[src/rtl/mem_access_ctrl_pkg.sv]
// Shared definitions for the memory access sequencer: RAM size codes,
// FSM state encoding and the request legality rule.
package mem_access_ctrl_pkg;

    localparam logic [1:0] SIZE_BYTE = 2'b00;
    localparam logic [1:0] SIZE_HALF = 2'b01;
    localparam logic [1:0] SIZE_BAD  = 2'b10;
    localparam logic [1:0] SIZE_WORD = 2'b11;

    typedef enum logic [1:0] {
        ST_IDLE   = 2'b00,
        ST_SETUP  = 2'b01,
        ST_ACCESS = 2'b10,
        ST_DONE   = 2'b11
    } state_t;

    // A request is rejected before touching the RAM if its size code is
    // reserved or its address is not naturally aligned for that size.
    function automatic logic is_illegal(input logic [8:0] addr, input logic [1:0] size);
        return (size == SIZE_BAD)
            || (size == SIZE_WORD && addr[1:0] != 2'b00)
            || (size == SIZE_HALF && addr[0]);
    endfunction

endpackage

[src/rtl/mem_access_ctrl_load_formatter.sv]
// Combinational load formatter: selects the valid bytes of a RAM read and
// zero- or sign-extends them to 32 bits.
module mem_access_ctrl_load_formatter
    import mem_access_ctrl_pkg::*;
(
    input  logic [31:0] raw,
    input  logic [1:0]  size,
    input  logic        sign_ext,
    output logic [31:0] data
);

    // Upper bytes of a byte/halfword read are stale, so they are always replaced.
    always_comb begin
        data = {{24{sign_ext & raw[7]}}, raw[7:0]};
        case (size)
            SIZE_WORD: data = raw;
            SIZE_HALF: data = {{16{sign_ext & raw[15]}}, raw[15:0]};
            default:   data = {{24{sign_ext & raw[7]}}, raw[7:0]};
        endcase
    end

endmodule

[src/rtl/mem_access_ctrl.sv]
// Sequencer between CPU load/store requests and the 512x8 byte RAM: runs the
// level-sensitive RAM handshake, checks alignment and returns one response per request.
module mem_access_ctrl
    import mem_access_ctrl_pkg::*;
#(
    parameter int TIMEOUT_CYCLES = 15,
    parameter int TO_W           = 4
) (
    input  logic        Clk,
    input  logic        Reset,
    input  logic        reqValid,
    output logic        reqReady,
    input  logic        reqWrite,
    input  logic [8:0]  reqAddr,
    input  logic [31:0] reqWData,
    input  logic [1:0]  reqSize,
    input  logic        reqSigned,
    output logic        respValid,
    input  logic        respReady,
    output logic [31:0] respRData,
    output logic        respError,
    output logic        memFuncActive,
    output logic        readWrite,
    output logic [8:0]  address,
    output logic [31:0] dataIn,
    output logic [1:0]  dataSize,
    input  logic [31:0] dataOut,
    input  logic        memFuncComplete
);

    state_t          state;
    logic [TO_W-1:0] count;
    logic            req_signed;
    logic [31:0]     load_data;

    mem_access_ctrl_load_formatter u_fmt (
        .raw      (dataOut),
        .size     (dataSize),
        .sign_ext (req_signed),
        .data     (load_data)
    );

    // NOTE: every register here is written with <= so all of them sample the
    // same pre-edge values; a blocking write would leak into later statements.
    always_ff @(posedge Clk) begin
        if (!Reset) begin
            state         <= ST_IDLE;
            count         <= '0;
            req_signed    <= 1'b0;
            reqReady      <= 1'b0;
            respValid     <= 1'b0;
            respRData     <= '0;
            respError     <= 1'b0;
            memFuncActive <= 1'b0;
            readWrite     <= 1'b0;
            address       <= '0;
            dataIn        <= '0;
            dataSize      <= '0;
        end else begin
            case (state)
                ST_IDLE: begin
                    if (reqValid && reqReady) begin
                        reqReady <= 1'b0;
                        if (is_illegal(reqAddr, reqSize)) begin
                            respValid <= 1'b1;
                            respError <= 1'b1;
                            respRData <= '0;
                            state     <= ST_DONE;
                        end else begin
                            // The RAM bus changes only here, a full cycle ahead of the strobe.
                            readWrite  <= reqWrite;
                            address    <= reqAddr;
                            dataIn     <= reqWData;
                            dataSize   <= reqSize;
                            req_signed <= reqSigned;
                            state      <= ST_SETUP;
                        end
                    end else begin
                        reqReady <= 1'b1;
                    end
                end

                ST_SETUP: begin
                    memFuncActive <= 1'b1;
                    count         <= '0;
                    state         <= ST_ACCESS;
                end

                ST_ACCESS: begin
                    if (memFuncComplete) begin
                        memFuncActive <= 1'b0;
                        respValid     <= 1'b1;
                        respError     <= 1'b0;
                        respRData     <= readWrite ? 32'h0 : load_data;
                        state         <= ST_DONE;
                    end else if (count == TO_W'(TIMEOUT_CYCLES - 1)) begin
                        memFuncActive <= 1'b0;
                        respValid     <= 1'b1;
                        respError     <= 1'b1;
                        respRData     <= '0;
                        state         <= ST_DONE;
                    end else begin
                        count <= count + TO_W'(1);
                    end
                end

                ST_DONE: begin
                    if (respReady) begin
                        respValid <= 1'b0;
                        respError <= 1'b0;
                        respRData <= '0;
                        reqReady  <= 1'b1;
                        state     <= ST_IDLE;
                    end
                end

                default: state <= ST_IDLE;
            endcase
        end
    end

endmodule

[config.mk]
export PLATFORM = ihp-sg13g2
export DESIGN_NAME = mem_access_ctrl
export DESIGN_NICKNAME = d
export VERILOG_FILES = /design/src/rtl/mem_access_ctrl_pkg.sv /design/src/rtl/mem_access_ctrl_load_formatter.sv /design/src/rtl/mem_access_ctrl.sv
export SDC_FILE = /design/constraint.sdc
export NUM_CORES = 1
export LEC_CHECK = 0
export ABC_AREA = 1
export ABC_CLOCK_PERIOD_IN_PS = 1200
export BUFFER_PORTS_ARGS = -buffer_cell sg13g2_buf_1
export CORE_MARGIN = 22
export CORE_UTILIZATION = 45
export CTS_BUF_LIST = sg13g2_buf_2
export CTS_CLUSTER_SIZE = 7
export DETAILED_ROUTE_END_ITERATION = 7
export GPL_TIMING_DRIVEN = 0
export HOLD_SLACK_MARGIN = 0.1
export PLACE_DENSITY = 0.73
export SLEW_MARGIN = 15
export SYNTH_ARGS = -nofsm -noshare
export SYNTH_HDL_FRONTEND = slang
export SYNTH_SLANG_ARGS = --single-unit
[constraint.sdc]
create_clock -name Clk -period 1.2 [get_ports Clk]
set_input_delay 0.3 -clock Clk [delete_from_list [all_inputs] [get_ports Clk]]
set_output_delay 0.3 -clock Clk [all_outputs]
set_load 0.05 [all_outputs]
After elaboration in Yosys (flattened, before gate mapping)
Index checks and enable logic that the tools add are counted.
{"block": "classes", "n_addsub": 1, "reduce_logical": 16, "bitwise_logic": 3, "n_eq_ne": 15, "muxes": 31}
{"op": "$mux 32", "count": 6}
{"op": "$pmux 32 s3", "count": 1}
{"op": "$pmux 32 s2", "count": 1}
{"op": "$eq 2x2->1 const B", "count": 5}
{"op": "$mux 1", "count": 10}
{"op": "$mux 2", "count": 5}
{"op": "$ne 2x2->1 const B", "count": 5}
{"op": "$reduce_and 3->1", "count": 3}
{"op": "$mux 4", "count": 2}
{"op": "$pmux 2 s4", "count": 1}
{"op": "$pmux 4 s2", "count": 1}
{"op": "$eq 2x1->1 const B", "count": 3}
{"op": "$pmux 1 s3", "count": 2}
{"op": "$reduce_bool 2->1", "count": 3}
{"op": "$reduce_and 5->1", "count": 1}
{"op": "$add 4x1->4 const B", "count": 1}
{"op": "$eq 4x4->1 const B", "count": 1}
{"op": "$pmux 1 s2", "count": 2}
{"op": "$reduce_and 2->1", "count": 2}
{"op": "$logic_and 1x1->1", "count": 3}
{"op": "$ne 3x3->1 const B", "count": 1}
{"op": "$reduce_bool 3->1", "count": 1}
{"op": "$and 1x1->1", "count": 2}
{"op": "$logic_not 2->1", "count": 1}
{"op": "2 further kinds", "count": 3}
{"block": "totals", "output_inout_bits": 80, "word_cells": 78, "reg_bits": 87}

Depth between registers and ports, before layout
Gate-level depths: netlist (run 1).
{"block": "depth", "word_depth": 7, "mapped_depth": 10, "mapped_depth_nobuf": 8}

Hierarchy
Synthesis (run 1) repeated with hierarchy kept, for this count alone.
{"block": "unflattened", "hier_cells": 577, "area_unflattened_um2": 8389.8}
{"module": "mem_access_ctrl", "seq_area_each_um2": 4262.0, "instances": 1, "area_per_inst_um2": 7691.2, "cells_each": 507}
{"module": "mem_access_ctrl_load_formatter", "seq_area_each_um2": 0.0, "instances": 1, "area_per_inst_um2": 698.5, "cells_each": 70}

Worst setup path before layout (run 1)
Ideal clock, no wire load.
{"block": "synth_path", "path_type": "reg-to-reg", "start": "reg dataSize[0]", "end": "reg respRData[21]", "setup_slack_ps": 56, "synth_period_minus_slack_ps": 1144, "setup_time_ps": 132, "path_stages_with_launch": 11, "arrival_ps": 1011, "cell_sequence": "dfrbpq_1 > buf_8 > inv_2 > nand3_1 > buf_4 > nand2_2 > inv_1 > buf_4 > nand2_1 > nand2_1 > a21oi_2"}
{"block": "synth_between", "elab_chain_len": 5, "elab_cells_between_ends": 6, "cone_classes": "eq/ne: 2; mux: 4"}
{"item": "from (decl)", "line_no": "mem_access_ctrl.sv:26", "text": "output logic [1:0] dataSize,"}
{"item": "from (signal assigned)", "line_no": "mem_access_ctrl.sv:74", "text": "dataSize <= reqSize;"}
{"item": "$eq 2x1->1 / $eq 2x2->1 (equally long branches)", "line_no": "mem_access_ctrl_load_formatter.sv:15", "text": "case (size)"}
{"item": "$pmux 32 s2 (*)", "line_no": "mem_access_ctrl_load_formatter.sv:15"}
{"item": "$mux 32 (*)", "line_no": "mem_access_ctrl.sv:94", "text": "respRData <= readWrite ? 32'h0 : load_data;"}
{"item": "$mux 32 (*)", "line_no": "mem_access_ctrl.sv:90", "text": "if (memFuncComplete) begin"}
{"item": "$pmux 32 s3 (*)", "line_no": "mem_access_ctrl.sv:60", "text": "case (state)"}
{"item": "to (signal assigned)", "line_no": "mem_access_ctrl.sv:94"}
{"item": "to (decl)", "line_no": "mem_access_ctrl.sv:20", "text": "output logic [31:0] respRData,"}
Mark *: on every way between the ends. The rest lies on a longest branch, timed or not.
A chain may end at the register's enable or synchronous reset.

Worst setup path after layout (run 1)
{"block": "layout_path", "start": "reg state[1]", "end": "reg respRData[31]"}
{"block": "layout_between", "elab_chain_len": 3, "elab_cells_between_ends": 10, "cone_classes": "eq/ne: 6; mux: 1; reduce/logical: 3"}
{"item": "from (decl)", "line_no": "mem_access_ctrl.sv:31", "text": "state_t state;"}
{"item": "from (signal assigned)", "line_no": "mem_access_ctrl.sv:47", "text": "state <= ST_IDLE;"}
{"item": "from (signal assigned)", "line_no": "mem_access_ctrl.sv:68", "text": "state <= ST_DONE;"}
{"item": "from (signal assigned)", "line_no": "mem_access_ctrl.sv:76", "text": "state <= ST_SETUP;"}
{"item": "$eq 2x2->1 / $logic_not 2->1 (equally long branches)", "line_no": "mem_access_ctrl.sv:60"}
{"item": "$ne 3x3->1 (no line), or another cell as far along"}
{"item": "$reduce_and 5->1 (no line)"}
Several ways; a longest one is shown, not always the timed one.

==> impl_metrics.toml, run 1 <==
[sta]
rsz0062_at_grt = "yes"
maxSlewHeadroom = 0.895
finClkSkew_ns = 0.00750
timing.hold.ws_ns = 0.155
fin_tns_setup_ns = 0
fin_crit_sh = 0.982
tightest_slew_ns = 0.264
timing.fmax_ghz = 0.848
slew_violations = 0
setup_ws_ns = 0.0212
hold_viol_final = 0
setup_violations = 0
drv_fanout = 1
fin_crit_ns = 1.18

[critical_path]
arrival_ns = 1.39
path_depth = 11
cp_num_buf_inv = 4
reg2reg_depth = 11
worstReg2RegStart = "state[1]"
setup.worst_path.end_class = "register"
crit_fanout = 5
startpoint_type = "register"
startpoint = "state[1]"
crit_type = "reg2reg"
r2r-end = "respRData[31]"
endpoint = "respRData[31]"
path_delay_family = "simple AND/OR/NAND/NOR gates"
cp.required_ns = 1.41
max_stage_delay_ns = 0.22
path_cells = "nor2_2 -> nand2_2 -> nor2_2 -> buf_2 -> nor2b_2 -> nand2_2 -> buf_1 -> buf_1 -> buf_1 -> nand2_2 -> a21oi_2"
r2r_slack_ns = 0.02
cp_slowest_cell = "dfrbpq_2"

[final_layout]
regArea_um2 = 4270
multi_input_area_um2 = 2760
stdcell_count = 794
fin_nets = 869
final_layout_size_suffix_gt1_frac = 0.190
antenna_cells = 0
syn_to_final_growth_pct = 36.5
nFillCells = 918

[power_and_ir_drop]
clkPwrFrac = 0.117
combPwrFrac = 0.329
p_int_mw = 5.71
power.density_nw_per_um2 = 777
power_switching_share = 0.298
seq_power_share = 0.554
fin_total_pwr_mw = 8.13
p_switching_mw = 2.43
ir_drop_uv = 17100
p_leak_nw = 437

[synth]
yosys.area.top_type = "dfrbpq_1"
synth_top_cell_area_share = 0.556
yosys_warnings = 1
netlist_top_cells_area = "dfrbpq_1 (56%), a21oi_1 (7.1%), nand2_1 (6.8%), o21ai_1 (6.4%), a21oi_2 (5.5%)"
syn_inst = 463
synthFlopType = "dfrbpq_1"
synth_common_cells = "dfrbpq_1 (87), nand2_1 (72), a21oi_1 (60)"
ys_types = 22
syn_area_um2 = 7670
postSynthAreaPerCell_um2 = 16.6
synth.most_common_cell = "dfrbpq_1"
synth_seq_cells = 87
yosysSeqAreaShare = 0.556

[cts]
cts-buffers-inserted = 17
clk_pin_slew_ns = 0.07
clkSinkCount = 87
cts_tree = "done"
htree_levels = 4
clock_latency_ns = 0.33
cts_root_buf = "buf_2"
clk_path_buf_depth = 2

[global_route]
antenna_found_initial = 0
grt_util_all_layers = 0.0820
grt_pass1_wl_um = 27900
grt_max_degree = 17
grt_pass1_vias = 4063
grt_overflow = 0

[worst_hold_path]
hold_path.class = "in2reg"

[drt]
wl_metal2_um = 10200
first_iter_violations = 170
postRouteAntennaNets = 0
vias = 3875
firstDrtPassIters = 4
vias_per_cell = 4.88
routedWlPerCell_um = 23.6
wl_metal3_um = 8310
top_layer_used = "Metal4"
drt-total-wl_um = 18800
drc = 0
metal4WireLength_um = 290

[die]
std_cell_rows = 34
dieWidth_um = 175
io_pins = 162
tap_cells = 0
core-area_um2 = 16700
initial_core_util = 0.459
die-area_um2 = 30500
dieHeight_um = 175

[placed_design]
port_buffers = 160
dp_cells = 738
dpl_worst_slack_ns = -0.389
gp_congestion = 0.580
hpwl_um = 15200

[status]
outcome = "complete, but fails checks"
violations = "max-fanout violations"

[job]
maxCapViolations = 0
==> worst min path at each step <==
stage	from	to	slack, ns	depth (start not counted)
after floorplan	count[2]	count[2]	0.27	2
after global placement	dataIn[24]	dataIn[24]	0.27	2
after detailed placement	dataIn[24]	dataIn[24]	0.28	2
after CTS	dataOut[3]	respRData[3]	0.12	3
after global routing	reqWData[28]	dataIn[28]	0.10	3
final	dataOut[6]	respRData[6]	0.16	3
==> cells by family after synthesis <==
family                 Yosys count  synth area share
AO/OA/AOI/OAI                  152             0.205
buffers and inverters           91            0.0914
flip-flops                      87             0.556
other                            1          0.000947
AND/OR/NAND/NOR                132             0.147
==> routing by layer <==
layer	track usage	vias up
Metal5	0	-
Metal4	0.00253	0
Metal3	0.130	50
Metal2	0.205	1705
Metal1	-	2120
==> what timing repair did <==
| action | 4_1_cts | 5_1_grt |
|---|---|---|
| resized for setup | 34 | 38 |
| hold buffers | 0 | 7 |
| hold endpoints to repair | 0 | 7 |
| endpoints found under the setup margin | 74 | 72 |
| setup buffers | 12 | 13 |
| cloned | 0 | 0 |
| pin swaps | 8 | 14 |
==> cell type report <==
cell class | instances | share of cell area
Clock buffer | 17 | 0.0147
Multi-Input combinational cell | 284 | 0.264
Buffer | 29 | 0.0366
Timing Repair Buffer | 219 | 0.178
Inverter | 62 | 0.0338
Clock inverter | 9 | 0.00468
Sequential cell | 87 | 0.408
Tie cell | 87 | 0.0603
==> stage by stage <==
stage,area [um^2],util
after global routing,10500,0.626
after global placement,9450,0.565
final,10500,0.626
after floorplan,8290,-
after CTS,10100,0.602
after detailed placement,9660,0.578
==> sequential cells by signal, indices dropped and copies added, names as in the netlist <==
name	count
count	4
respRData	32
dataIn	32
respError	1
state	2
readWrite	1
address	9
dataSize	2
memFuncActive	1
reqReady	1
respValid	1
req_signed	1
==> power groups by stage <==
stage / Clock [mW] / Sequential, mW / Combinational [mW]
global placement: 0 / 4.58 / 2.04
floorplan: 0 / 5.06 / 1.07
CTS: 0.984 / 4.51 / 2.39
finish: 0.948 / 4.51 / 2.68
global route: 1.10 / 4.52 / 2.87
detailed placement: 0 / 4.60 / 2.15
==> worst min-delay path: stages <==
cell	delay (ns)
buf_1	0.06
nand2_2	0.04
a21oi_2	0.05
==> cell usage in the layout (no fill, tap or decap), types with 3 or more instances in the layout <==
cell type and instances:
buf_4 14, nand2_2 48, dfrbpq_2 3, a21oi_2 30
o21ai_1 54, buf_1 199, nor2_2 5, a21o_1 8
tiehi 87, dlygate4sd3_1 7, a21oi_1 59, nand2_1 56
nand3_1 5, inv_2 3, nor2b_1 8, dfrbpq_1 84
buf_2 29, nor2_1 7, buf_8 16, inv_1 66
Note: power is estimated with default switching activity, not from simulation.
==> run 2, diff against run 1 <==
--- a/config.mk
+++ b/config.mk
@@ -15,8 +15,9 @@
 export DETAILED_ROUTE_END_ITERATION = 7
 export GPL_TIMING_DRIVEN = 0
 export HOLD_SLACK_MARGIN = 0.1
-export PLACE_DENSITY = 0.73
+export PLACE_DENSITY = 0.72
 export SLEW_MARGIN = 15
 export SYNTH_ARGS = -nofsm -noshare
 export SYNTH_HDL_FRONTEND = slang
+export SYNTH_HIERARCHICAL = 1
 export SYNTH_SLANG_ARGS = --single-unit
==> run 2 against run 1 <==
The flow still finishes with violations (max-fanout violations). Clock-buffer cell count unchanged. Total power up 30%. Final cell count up 15%. Register-to-register slack about the same. Critical path type unchanged. Combinational power up 76%.
==> impl_metrics.toml, run 2 <==
[sta]
tightest_slew_ns = 0.259
maxSlewHeadroom = 0.897
hold_viol_final = 0
rsz0062_at_grt = "yes"
fin_crit_sh = 0.990
finClkSkew_ns = 0.0153
drv_fanout = 1
fin_crit_ns = 1.19
timing.fmax_ghz = 0.842
setup_violations = 0
fin_tns_setup_ns = 0
slew_violations = 0

[power_and_ir_drop]
power.density_nw_per_um2 = 899
seq_power_share = 0.462
p_int_mw = 7.03
ir_drop_uv = 12700
p_leak_nw = 465
power_switching_share = 0.334
combPwrFrac = 0.447
p_switching_mw = 3.52
clkPwrFrac = 0.091

[worst_hold_path]
hold_path.class = "in2reg"

[global_route]
grtUsagemetal2 = 0.202
gr-max-usage-layer = "Metal2"
grt_overflow = 0
antenna_found_initial = 0
grt_max_degree = 17
grt_pass1_vias = 4769
grt_util_all_layers = 0.0852
use_metal4 = 0.000411
use_metal3 = 0.145
grt_pass1_wl_um = 31600

[status]
violations = "max-fanout violations"
outcome = "complete, but fails checks"

[synth]
synthFlopType = "dfrbpq_1"
synth_top_cell_area_share = 0.508
synth_seq_cells = 87
yosysSeqAreaShare = 0.508
yosys.area.top_type = "dfrbpq_1"
synth.most_common_cell = "dfrbpq_1"
synth_common_cells = "dfrbpq_1 (87), nand2_1 (86), inv_1 (84)"
ys_types = 24
syn_area_um2 = 8390
syn_inst = 577
postSynthAreaPerCell_um2 = 14.5
yosys_warnings = 4
netlist_top_cells_area = "dfrbpq_1 (51%), nand3_1 (7.5%), nand2_1 (7.4%), o21ai_1 (6.1%), a21oi_1 (5.9%)"

[die]
io_pins = 162
dieHeight_um = 181
std_cell_rows = 35
core-area_um2 = 18000
die-area_um2 = 32600
dieWidth_um = 181
initial_core_util = 0.465
tap_cells = 0

[cts]
clk_pin_slew_ns = 0.08
clk_path_buf_depth = 2
clock_latency_ns = 0.34
htree_levels = 4
hold_buffers = 0
clkSinkCount = 87
cts_tree = "done"
cts-buffers-inserted = 17
cts_root_buf = "buf_2"

[final_layout]
post-route-util = 0.652
layout_common_cells = "buf_1 (215), inv_1 (92), tiehi (87)"
syn_to_final_growth_pct = 40.1
antenna_cells = 0
fin_nets = 990
layout_commonest_cell = "buf_1"
top_regs = "dataIn x32, respRData x32, address x9"
final_layout_size_suffix_gt1_frac = 0.158

[drt]
first_iter_violations = 221
vias = 4520
drc = 0
routedWlPerCell_um = 23.1
drt-total-wl_um = 21200
firstDrtPassIters = 4
postRouteAntennaNets = 0
vias_per_cell = 4.94

[placed_design]
hpwl_um = 16900
gp_congestion = 0.591
port_buffers = 153

[critical_path]
setup.worst_path.end_class = "register"
crit_fanout = 8
cp_common_cell = "nand2_2"
startpoint_type = "register"
path_delay_family = "simple AND/OR/NAND/NOR gates"
cp_num_buf_inv = 4
cp.required_ns = 1.41
cp_slowest_cell = "dfrbpq_2"
max_stage_delay_ns = 0.24
crit_type = "reg2reg"
arrival_ns = 1.40
path_cells = "nor2_2 -> nand2_2 -> nor2_2 -> buf_2 -> nor2b_2 -> nand2_2 -> buf_8 -> buf_16 -> buf_16 -> nand2_2 -> nand2_1 -> nor2b_1"

[job]
maxCapViolations = 0
## run 2: cell types whose count changed in the layout (fill, tap and decap cells not counted), sizes merged, moves of 7 or more
cell / before / now
nand3: 5 / 69
a21o: 8 / 0
nor2: 12 / 42
inv: 71 / 98
buf: 258 / 291
nor2b: 9 / 20
a21oi: 89 / 55
dlygate4sd3: 7 / 0
## run 2: cell type report
class | instances | area [um^2]
fill | 940 | 6290
sequential | 87 | 4270
multi-input combinational | 352 | 3150
timing repair buffer | 228 | 2240
buffer | 46 | 719
tie | 87 | 631
inverter | 89 | 537
clock buffer | 17 | 154
clock inverter | 9 | 49.0
## run 2: per-stage QoR
step           setup WS (ns)  hold slack, ns  area, um^2  power, mW  cells
6_report              0.0124           0.160       11800       10.6    915
3_3_place_gp          -0.141           0.273       10100       8.35    816
5_1_grt              -0.0654           0.112       11800       11.1    915
4_1_cts            -0.000252           0.134       10900       9.93    894
2_1_floorplan         0.0383           0.276        9010       7.60    663
3_5_place_dp          -0.613           0.278       10400       8.60    854
## run 2: worst register-to-register path, delay by kind of cell, from the launching register on
family                 cells  stage delay [ns]
buffers and inverters      4             0.36
AND/OR/NAND/NOR            8             0.48
flip-flops                 1             0.24
## run 2: what timing repair did
item	CTS	global route
setup buffers	15	25
gates resized for setup	54	84
endpoints found under the hold margin	0	0
endpoints found under the setup margin	81	72
pin swaps	9	22
## run 2: worst paths after layout
| kind | start | cells after the start | end | slack (ns) |
|---|---|---|---|---|
| max | state[1] | 12 | respRData[9] | 0.01 |
| min | reqWData[24] | 3 | dataIn[24] | 0.16 |
| max reg2reg | state[1] | 12 | respRData[9] | 0.01 |
| min reg2reg | dataIn[13] | 2 | dataIn[13] | 0.30 |
## run 2: kinds of logic after synthesis
family                 Yosys count  share of synthesized area
buffers and inverters          137                      0.129
DFF                             87                      0.508
and+or+nand+nor                240                      0.240
other                            1                   0.000865
AOI/OAI and AO/OA              112                      0.122
## run 2: power groups by stage
stage | clock network (mW) | logic [mW] | registers [mW]
after floorplan | 0 | 1.87 | 5.73
after global placement | 0 | 3.41 | 4.94
after detailed placement | 0 | 3.63 | 4.96
after CTS | 0.997 | 4.06 | 4.87
after global routing | 1.09 | 5.08 | 4.91
final | 0.963 | 4.72 | 4.88
## run 2: routing by layer
metal,wire [um],vias up,share of wire
Metal4,676,4,0.032
Metal3,9660,120,0.46
Metal2,10800,1927,0.51
Metal1,-,2469,-
Metal5,30,-,0.0014
